===== src/rtl/gsau_wb_buffer_pkg.sv =====
// Shared vector types and writeback-buffer entry layout for the GSAU
// writeback path.
package gsau_wb_buffer_pkg;

  localparam int unsigned VREG_W   = 512;
  localparam int unsigned VSEL_W   = 5;
  localparam int unsigned WB_DEPTH = 4;

  typedef logic [VREG_W-1:0] vreg_t;
  typedef logic [VSEL_W-1:0] vsel_t;

  typedef struct packed {
    vsel_t dst;
    vreg_t data;
  } wb_entry_t;

endpackage


===== src/rtl/gsau_wb_buffer_if.sv =====
// Upstream GSAU -> writeback buffer handshake (psum + destination register).
interface gsau_wb_buffer_if;
  import gsau_wb_buffer_pkg::*;

  vreg_t wb_psum;
  vsel_t wb_wbdst;
  logic  wb_valid;
  logic  wb_output_ready;

  modport master (
    output wb_psum,
    output wb_wbdst,
    output wb_valid,
    input  wb_output_ready
  );

  modport slave (
    input  wb_psum,
    input  wb_wbdst,
    input  wb_valid,
    output wb_output_ready
  );

endinterface


===== src/rtl/gsau_wb_buffer_wb_fifo.sv =====
// Circular FIFO of writeback entries; exposes every slot and its valid bit so
// the parent can run a hazard compare across the whole buffer.
module gsau_wb_buffer_wb_fifo
  import gsau_wb_buffer_pkg::*;
#(
  parameter  int unsigned DEPTH = WB_DEPTH,
  localparam int unsigned PTR_W = $clog2(DEPTH)
) (
  input  logic             clk,
  input  logic             rst_n,
  input  logic             push_i,
  input  wb_entry_t        push_data_i,
  input  logic             pop_i,
  output wb_entry_t        head_o,
  output wb_entry_t        entries_o [DEPTH],
  output logic [DEPTH-1:0] valid_o,
  output logic [PTR_W:0]   count_o,
  output logic             full_o,
  output logic             empty_o
);

  wb_entry_t        mem_q [DEPTH];
  logic [DEPTH-1:0] valid_q, valid_d;
  logic [PTR_W-1:0] wptr_q, wptr_d, rptr_q, rptr_d;
  logic [PTR_W:0]   count_q, count_d;
  logic             do_push, do_pop;

  assign full_o  = (count_q == (PTR_W+1)'(DEPTH));
  assign empty_o = (count_q == '0);
  assign do_push = push_i && !full_o;
  assign do_pop  = pop_i && !empty_o;

  // DEPTH is a power of two, so pointer increments wrap naturally.
  always_comb begin
    wptr_d  = wptr_q;
    rptr_d  = rptr_q;
    count_d = count_q;
    valid_d = valid_q;
    if (do_push) begin
      valid_d[wptr_q] = 1'b1;
      wptr_d          = wptr_q + PTR_W'(1);
    end
    if (do_pop) begin
      valid_d[rptr_q] = 1'b0;
      rptr_d          = rptr_q + PTR_W'(1);
    end
    if (do_push && !do_pop) begin
      count_d = count_q + (PTR_W+1)'(1);
    end else if (do_pop && !do_push) begin
      count_d = count_q - (PTR_W+1)'(1);
    end
  end

  always_ff @(posedge clk or negedge rst_n) begin
    if (!rst_n) begin
      wptr_q  <= '0;
      rptr_q  <= '0;
      count_q <= '0;
      valid_q <= '0;
    end else begin
      wptr_q  <= wptr_d;
      rptr_q  <= rptr_d;
      count_q <= count_d;
      valid_q <= valid_d;
    end
  end

  always_ff @(posedge clk) begin
    if (do_push) begin
      mem_q[wptr_q] <= push_data_i;
    end
  end

  assign head_o    = mem_q[rptr_q];
  assign entries_o = mem_q;
  assign valid_o   = valid_q;
  assign count_o   = count_q;

  a_count_bound: assert property (@(posedge clk) disable iff (!rst_n)
    count_q <= (PTR_W+1)'(DEPTH));

  a_no_underflow: assert property (@(posedge clk) disable iff (!rst_n)
    !(pop_i && empty_o));

endmodule


===== src/rtl/gsau_wb_buffer.sv =====
// In-order writeback buffer between the GSAU control unit and the veggie
// register file, with scoreboard commit notify and pending-write hazard query.
module gsau_wb_buffer
  import gsau_wb_buffer_pkg::*;
#(
  parameter  int unsigned DEPTH = WB_DEPTH,
  localparam int unsigned PTR_W = $clog2(DEPTH)
) (
  input  logic            CLK,
  input  logic            nRST,
  gsau_wb_buffer_if.slave wb,
  output logic            veg_wen,
  output vsel_t           veg_wdst,
  output vreg_t           veg_wdata,
  input  logic            veg_wready,
  output logic            sb_wb_done,
  output vsel_t           sb_wb_dst,
  input  vsel_t           hz_vsel,
  output logic            hz_pending,
  output logic [PTR_W:0]  occupancy,
  output logic            empty
);

  wb_entry_t        push_entry;
  wb_entry_t        head;
  wb_entry_t        entries [DEPTH];
  logic [DEPTH-1:0] valid;
  logic [PTR_W:0]   count;
  logic             full, fifo_empty, commit;
  logic             sb_done_q, sb_done_d;
  vsel_t            sb_dst_q, sb_dst_d;

  assign push_entry = '{dst: wb.wb_wbdst, data: wb.wb_psum};

  gsau_wb_buffer_wb_fifo #(
    .DEPTH (DEPTH)
  ) u_fifo (
    .clk         (CLK),
    .rst_n       (nRST),
    .push_i      (wb.wb_valid),
    .push_data_i (push_entry),
    .pop_i       (commit),
    .head_o      (head),
    .entries_o   (entries),
    .valid_o     (valid),
    .count_o     (count),
    .full_o      (full),
    .empty_o     (fifo_empty)
  );

  // Ready comes only from the registered count, never from veg_wready.
  assign wb.wb_output_ready = !full;

  assign veg_wen   = !fifo_empty;
  assign commit    = veg_wen && veg_wready;
  // Head slot is uninitialised storage when empty; present zeros instead.
  assign veg_wdst  = veg_wen ? head.dst  : '0;
  assign veg_wdata = veg_wen ? head.data : '0;

  always_comb begin
    sb_done_d = commit;
    sb_dst_d  = commit ? head.dst : sb_dst_q;
  end

  always_ff @(posedge CLK or negedge nRST) begin
    if (!nRST) begin
      sb_done_q <= 1'b0;
      sb_dst_q  <= '0;
    end else begin
      sb_done_q <= sb_done_d;
      sb_dst_q  <= sb_dst_d;
    end
  end

  assign sb_wb_done = sb_done_q;
  assign sb_wb_dst  = sb_dst_q;

  always_comb begin
    hz_pending = 1'b0;
    for (int unsigned i = 0; i < DEPTH; i++) begin
      if (valid[i] && (entries[i].dst == hz_vsel)) begin
        hz_pending = 1'b1;
      end
    end
  end

  assign occupancy = count;
  assign empty     = fifo_empty;

  a_wb_hold_stable: assert property (@(posedge CLK) disable iff (!nRST)
    (wb.wb_valid && !wb.wb_output_ready) |=>
      (wb.wb_valid && $stable(wb.wb_psum) && $stable(wb.wb_wbdst)));

endmodule


===== src/flat_wrapper.sv =====
// flat-port wrapper written by rule: the top's interface ports become plain ports
module gsau_wb_buffer_flat import gsau_wb_buffer_pkg::*;
#(
  parameter  int unsigned DEPTH = WB_DEPTH,
  localparam int unsigned PTR_W = $clog2(DEPTH)
)
  (CLK, nRST, veg_wen, veg_wdst, veg_wdata, veg_wready, sb_wb_done, sb_wb_dst, hz_vsel, hz_pending, occupancy, empty, wb_wb_psum, wb_wb_wbdst, wb_wb_valid, wb_wb_output_ready);
  gsau_wb_buffer_if wb_i ();
  input  logic CLK;
  input  logic nRST;
  output logic veg_wen;
  output vsel_t veg_wdst;
  output vreg_t veg_wdata;
  input  logic veg_wready;
  output logic sb_wb_done;
  output vsel_t sb_wb_dst;
  input  vsel_t hz_vsel;
  output logic hz_pending;
  output logic [PTR_W:0] occupancy;
  output logic empty;
  input wire logic [$bits(wb_i.wb_psum)-1:0] wb_wb_psum;
  input wire logic [$bits(wb_i.wb_wbdst)-1:0] wb_wb_wbdst;
  input wire logic [$bits(wb_i.wb_valid)-1:0] wb_wb_valid;
  output wire logic [$bits(wb_i.wb_output_ready)-1:0] wb_wb_output_ready;
  assign wb_i.wb_psum = wb_wb_psum;
  assign wb_i.wb_wbdst = wb_wb_wbdst;
  assign wb_i.wb_valid = wb_wb_valid;
  assign wb_wb_output_ready = wb_i.wb_output_ready;
  gsau_wb_buffer #(.DEPTH(DEPTH)) u_core (.CLK(CLK), .nRST(nRST), .wb(wb_i), .veg_wen(veg_wen), .veg_wdst(veg_wdst), .veg_wdata(veg_wdata), .veg_wready(veg_wready), .sb_wb_done(sb_wb_done), .sb_wb_dst(sb_wb_dst), .hz_vsel(hz_vsel), .hz_pending(hz_pending), .occupancy(occupancy), .empty(empty));
endmodule

===== config.mk =====
export PLATFORM = ihp-sg13g2
export DESIGN_NAME = gsau_wb_buffer_flat
export DESIGN_NICKNAME = d
export VERILOG_FILES = /design/src/rtl/gsau_wb_buffer_pkg.sv /design/src/rtl/gsau_wb_buffer_if.sv /design/src/rtl/gsau_wb_buffer_wb_fifo.sv /design/src/rtl/gsau_wb_buffer.sv /design/src/flat_wrapper.sv
export SDC_FILE = /design/constraint.sdc
export NUM_CORES = 2
export LEC_CHECK = 0
export BUFFER_PORTS_ARGS = -buffer_cell sg13g2_buf_2
export CORE_ASPECT_RATIO = 0.7
export CORE_MARGIN = 17
export CORE_UTILIZATION = 40
export CTS_BUF_LIST = sg13g2_buf_4 sg13g2_buf_8
export CTS_CLUSTER_DIAMETER = 100
export DETAILED_ROUTE_END_ITERATION = 12
export GPL_ROUTABILITY_DRIVEN = 1
export SKIP_CTS_REPAIR_TIMING = 1
export SLEW_MARGIN = 20
export SYNTH_ARGS = -nofsm -noshare
export SYNTH_HDL_FRONTEND = slang
export SYNTH_SLANG_ARGS = --single-unit

===== constraint.sdc =====
create_clock -name CLK -period 1.55 [get_ports CLK]
set_input_delay 0.0775 -clock CLK [delete_from_list [all_inputs] [get_ports CLK]]
set_output_delay 0.0775 -clock CLK [all_outputs]
set_load 0.05 [all_outputs]

After elaboration in Yosys (flattened, before gate mapping)
Cells that the tools add are included.
{ "word_totals": {"in_bits": 526, "wordCells": 73, "reg_bits": 2085, "out_inout_bits": 530} }
{ "classes": {"reduce_logical": 18, "muxes": 20, "eq_ne": 5, "n_lt_le_gt_ge": 7, "addsub": 4, "bitwise_logic": 5} }
{ "op_table": {"columns": ["cell", "count"], "rows": [
  ["$bwmux W2068", 1],
  ["$mux W517", 3],
  ["$bmux W517 S2", 1],
  ["$demux W517 S2", 1],
  ["$mux W512", 1],
  ["$eq A5 B5 Y1", 4],
  ["$logic_and A1 B1 Y1", 12],
  ["$mux W4", 2],
  ["$ge A3 B3 Y1 const B", 2],
  ["$lt A2 B3 Y1 const B", 2],
  ["$mux W1", 6],
  ["$mux W3", 2],
  ["$not A2 Y3", 2],
  ["$mux W5", 1],
  ["$add A2 B1 Y2 const B", 2],
  ["$and A4 B4 Y4", 1],
  ["$demux W1 S2", 2],
  ["$ge A2 B1 Y1 const B", 2],
  ["$logic_not A1 Y1", 4],
  ["$not A4 Y4", 1],
  ["$or A4 B4 Y4", 1],
  ["$add A3 B1 Y3 const B", 1],
  ["$eq A3 B3 Y1 const B", 1],
  ["$logic_not A3 Y1", 1],
  ["3 further kinds", 3]
]} }

Longest topological paths before layout
{ "depth": {"ltp_word": 8, "ltp_mapped": 10, "depth_no_buf": 4} }

Cells and area by module
From an unflattened synthesis, not the netlist that was laid out.
{ "unflattened": {"hier_cells": 5711, "area_unflattened_um2": 172611.1} }
{ "by_module_without_submodules": {"columns": ["module", "instances", "cells_each", "seq_area_each_um2", "area_per_inst_um2"], "rows": [
  ["gsau_wb_buffer_wb_fifo", 1, 5092, 101847.7, 166235.3],
  ["gsau_wb_buffer", 1, 619, 293.9, 6375.8]
]} }

Least setup slack after synthesis
OpenSTA, ideal clock, no wires.
{ "synth_timing": {"path_kind": "reg-to-reg", "startpoint": "register u_core.u_fifo.count_q[1], in the netlist u_core.u_fifo.count_o[1]", "endpoint": "register u_core.u_fifo.mem_q (netlist bit u_core.u_fifo.entries_o[512])", "setup_slack_ns": 0.145, "arrival_time_ns": 1.284, "synth_period_minus_slack_ns": 1.405, "path_stages_with_launch": 11, "setup_ns": 0.122, "n_path_buf": 6, "cell_sequence": "dfrbpq_1 > buf_8 > nor2_2 > a21oi_2 > buf_8 > and3_2 > buf_8 > buf_16 > buf_16 > buf_16 > mux2_1"} }
{ "synth_via": {"elab_chain_len": 3} }
{ "synth_lines": {"columns": ["element", "line_no", "source"], "rows": [
  ["start: declaration", "gsau_wb_buffer_wb_fifo.sv:25", "logic [PTR_W:0] count_q, count_d;"],
  ["start signal: assignment", "gsau_wb_buffer_wb_fifo.sv:63", "count_q <= count_d;"],
  ["$eq A3 B3 Y1", "gsau_wb_buffer_wb_fifo.sv:28", "assign full_o = (count_q == (PTR_W+1)'(DEPTH));"],
  ["$logic_not A1 Y1", "gsau_wb_buffer_wb_fifo.sv:30", "assign do_push = push_i && !full_o;"],
  ["$logic_and A1 B1 Y1", "gsau_wb_buffer_wb_fifo.sv:30", null],
  ["end signal: indexed assignment", "gsau_wb_buffer_wb_fifo.sv:70", "mem_q[wptr_q] <= push_data_i;"],
  ["end: declaration", "gsau_wb_buffer_wb_fifo.sv:22", "wb_entry_t mem_q [DEPTH];"]
]} }
No other way between the ends.
A chain may end at the register's enable or synchronous reset.

Worst setup path after layout
{ "layout_timing": {"startpoint": "register u_core.u_fifo.count_q[0], in the netlist u_core.u_fifo.count_o[0]", "endpoint": "output port veg_wdata[438]"} }
{ "layout_via": {"elab_chain_len": 2} }
{ "layout_lines": {"columns": ["element", "line_no", "source"], "rows": [
  ["$logic_not A3 Y1", "gsau_wb_buffer_wb_fifo.sv:29", "assign empty_o = (count_q == '0);"],
  ["$mux W512", "gsau_wb_buffer.sv:58", "assign veg_wdata = veg_wen ? head.data : '0;"],
  ["end: declaration", "flat_wrapper.sv:13", "output vreg_t veg_wdata;"]
]} }
No other way between the ends.

==> flow_metrics.env <==
export IMPL_drc=0
export IMPL_areaGrowthSynthToFinish_pct=30.98
export IMPL_die_area_mm2=0.4788
export IMPL_slew_headroom=0.8868
export IMPL_synthFlopType="dfrbpq_1"
export IMPL_clockRootBuffer="buf_8"
export IMPL_ys_seq_area_frac=0.5908
export IMPL_clkLatencyLatePin_ns=0.49
export IMPL_overflow=0
export IMPL_hold_depth=3
export IMPL_first_pass_iters=5
export IMPL_seqCellArea_mm2=0.1021
export IMPL_routed_wl_um=390100
export IMPL_ant_nets=0
export IMPL_hold_class="input port to flip-flop"
export IMPL_arrival_ns=1.71
export IMPL_worst_setup_path_end_kind="output port"
export IMPL_rr_worst_depth=9
export IMPL_maxCapViolations=0
export IMPL_min_period_over_period=1.156
export IMPL_synth_cell_type_count=30
export IMPL_clockBufferDepth=4
export IMPL_grt_max_degree=12
export IMPL_synth_cells=5706
export IMPL_crit_path_top_delay_cell="dfrbpq_2"
export IMPL_ys_top_cells_by_area="dfrbpq_1 (59%), mux2_1 (22%), mux4_1 (11%)"
export IMPL_max_freq_mhz=558.1
export IMPL_drive_gt1_frac=0.2085
export IMPL_finClkSkew_ns=0.02217
export IMPL_tapCellCount=0
export IMPL_tightestPinTransition_ns=0.2839
export IMPL_critPathBufInv=8
export IMPL_status="finished, violations left"
export IMPL_place_ws_ns=-0.1385
export IMPL_die_x_um=819.8
export IMPL_dpl_cell_area_mm2=0.1997
export IMPL_via_count=58470
export IMPL_core_area_mm2=0.4304
export IMPL_setup_viol=559
export IMPL_cts_tree="built"
export IMPL_num_io_pins=1056
export IMPL_final_cells=10180
export IMPL_critPathMaxFanout=8
export IMPL_fill_cells=21490
export IMPL_place_gp_congestion=0.5242
export IMPL_grt_pass1_vias=63170
export IMPL_portBuffers=1055
export IMPL_fin_tns_setup_ns=-79.24
export IMPL_dp_cells=9181
export IMPL_antenna_found_initial=18
export IMPL_ys_warn_count=1
export IMPL_crit_family="buffers and inverters"
export IMPL_min_period_ns=1.792
export IMPL_crit_type="flip-flop to output port"
export IMPL_via_per_inst=5.745
export IMPL_rsz0062_at_grt="true"
export IMPL_cp_depth=10
export IMPL_finalInstanceArea_mm2=0.2265
export IMPL_worstPathCellList="buf_8 -> or3_1 -> buf_8 -> buf_16 -> buf_8 -> buf_16 -> buf_16 -> buf_16 -> and2_2 -> buf_8"
export IMPL_hpwl_um=303200
export IMPL_multi_input_area_mm2=0.06288
export IMPL_yosys_area_top_type="dfrbpq_1"
export IMPL_first_iter_violations=2588
export IMPL_syn_area_per_cell_um2=30.30
export IMPL_syn_area_mm2=0.1729
export IMPL_numCtsBuffers=337
export IMPL_grt_pass1_wl_um=539900
export IMPL_startpoint_type="flip-flop"
export IMPL_worst_path_largest_cell_delay_ns=0.20
export IMPL_synth_top_area_frac=0.5908
export IMPL_cts_sinks=2085
export IMPL_violations="setup timing"
export IMPL_final_nets=10640
export IMPL_num_rows=145
export IMPL_fp_dieH_um=584.0
export IMPL_drv_fanout=0
export IMPL_cp_required_ns=1.47
export IMPL_drv_slew=0
export IMPL_finalHoldViolCount=0
export IMPL_ys_ff_latch=2085
export IMPL_wl_per_cell_um=38.33
export IMPL_cts_max_level=6
export IMPL_fin_ws_ns=-0.2418
export IMPL_start_util=0.4017
export IMPL_clk_pin_slew_worst_paths_ns=0.03
export IMPL_grt_usage=0.09782
[sequential cells by signal, indices dropped and copies added (netlist names)]
signal and flops:
u_core.u_fifo.count_o 3, u_core.u_fifo.rptr_q 2, u_core.u_fifo.valid_o 4, u_core.sb_wb_dst 5, u_core.u_fifo.wptr_q 2, u_core.sb_wb_done 1
u_core.u_fifo.entries_o 2068
[cell families after synthesis]
kind of cell / Yosys count / synth area share
multiplexers: 2590 / 0.3315
buffers and inverters: 444 / 0.04600
AO/OA/AOI/OAI: 11 / 0.0006292
flip-flops: 2085 / 0.5908
XOR/XNOR: 26 / 0.002183
other: 1 / 0.00004198
AND/OR/NAND/NOR: 549 / 0.02885
[area by class of cell]
class	instances	share of cell area
antenna	2	0.00004807
multi-input combinational	3176	0.2777
inverter	7	0.0002243
tie	2068	0.06628
clock inverter	8	0.0003285
timing repair buffer	2437	0.1633
sequential	2085	0.4511
clock buffer	394	0.04104
[cell usage in the layout, fill, tap and decap left out, drive strengths merged, types with 7 or more instances in the layout]
cell and n:
dlygate4sd3 520, xnor2 8, and2 519, mux2 2073, xor2 18, dfrbpq 2085
tiehi 2068, inv 15, a21oi 7, buf 2311, mux4 517
[worst register-to-register path, stage delays in order, from the launching register on]
cell and delay, ns:
dfrbpq_2 0.19, buf_1 0.09, nor2_2 0.06, a21oi_2 0.15, and3_2 0.26, buf_8 0.14, buf_8 0.13, buf_8 0.07
buf_1 0.24, mux2_1 0.23
[synthesized netlist by cell type, types with 6 or more instances]
cell type and count:
mux2_1 2073, buf_4 49, nand3_1 6, xnor2_1 8
buf_16 15, inv_1 7, buf_2 123, dfrbpq_1 2085
mux4_1 517, and2_1 519, buf_8 220, buf_1 30
xor2_1 18, a21oi_1 6
[layer usage]
layer	vias to the layer above	wire length [um]	global-route usage
Metal1	30050	-	-
Metal2	27830	200400	0.2168
Metal3	562	184700	0.1750
Metal4	32	4669	0.001431
Metal5	-	420	0.0009427
[final timing paths]
kind / startpoint / endpoint / slack [ns]
min in group asynchronous: nRST / u_core.sb_wb_dst[4] / 0.23
hold reg to reg: u_core.u_fifo.valid_o[2] / u_core.u_fifo.valid_o[2] / 0.30
max in group asynchronous: nRST / u_core.u_fifo.rptr_q[0] / 0.97
setup reg to reg: u_core.u_fifo.count_o[1] / u_core.u_fifo.entries_o[191] / -0.14
hold / removal: wb_wb_wbdst[3] / u_core.u_fifo.entries_o[1032] / 0.18
setup / recovery: u_core.u_fifo.count_o[0] / veg_wdata[438] / -0.24
[per-stage QoR]
| stage | util | hold slack (ns) |
|---|---|---|
| after CTS | 0.4856 | -0.3797 |
| after global placement | 0.4637 | 0.2825 |
| after floorplan | - | 0.1745 |
| after detailed placement | 0.4639 | 0.2897 |
| final | 0.5261 | 0.1762 |
| after global routing | 0.5261 | 0.002230 |
Power is not shown: default switching activity piles up to over one toggle a cycle in this logic, so the estimate is an artifact.
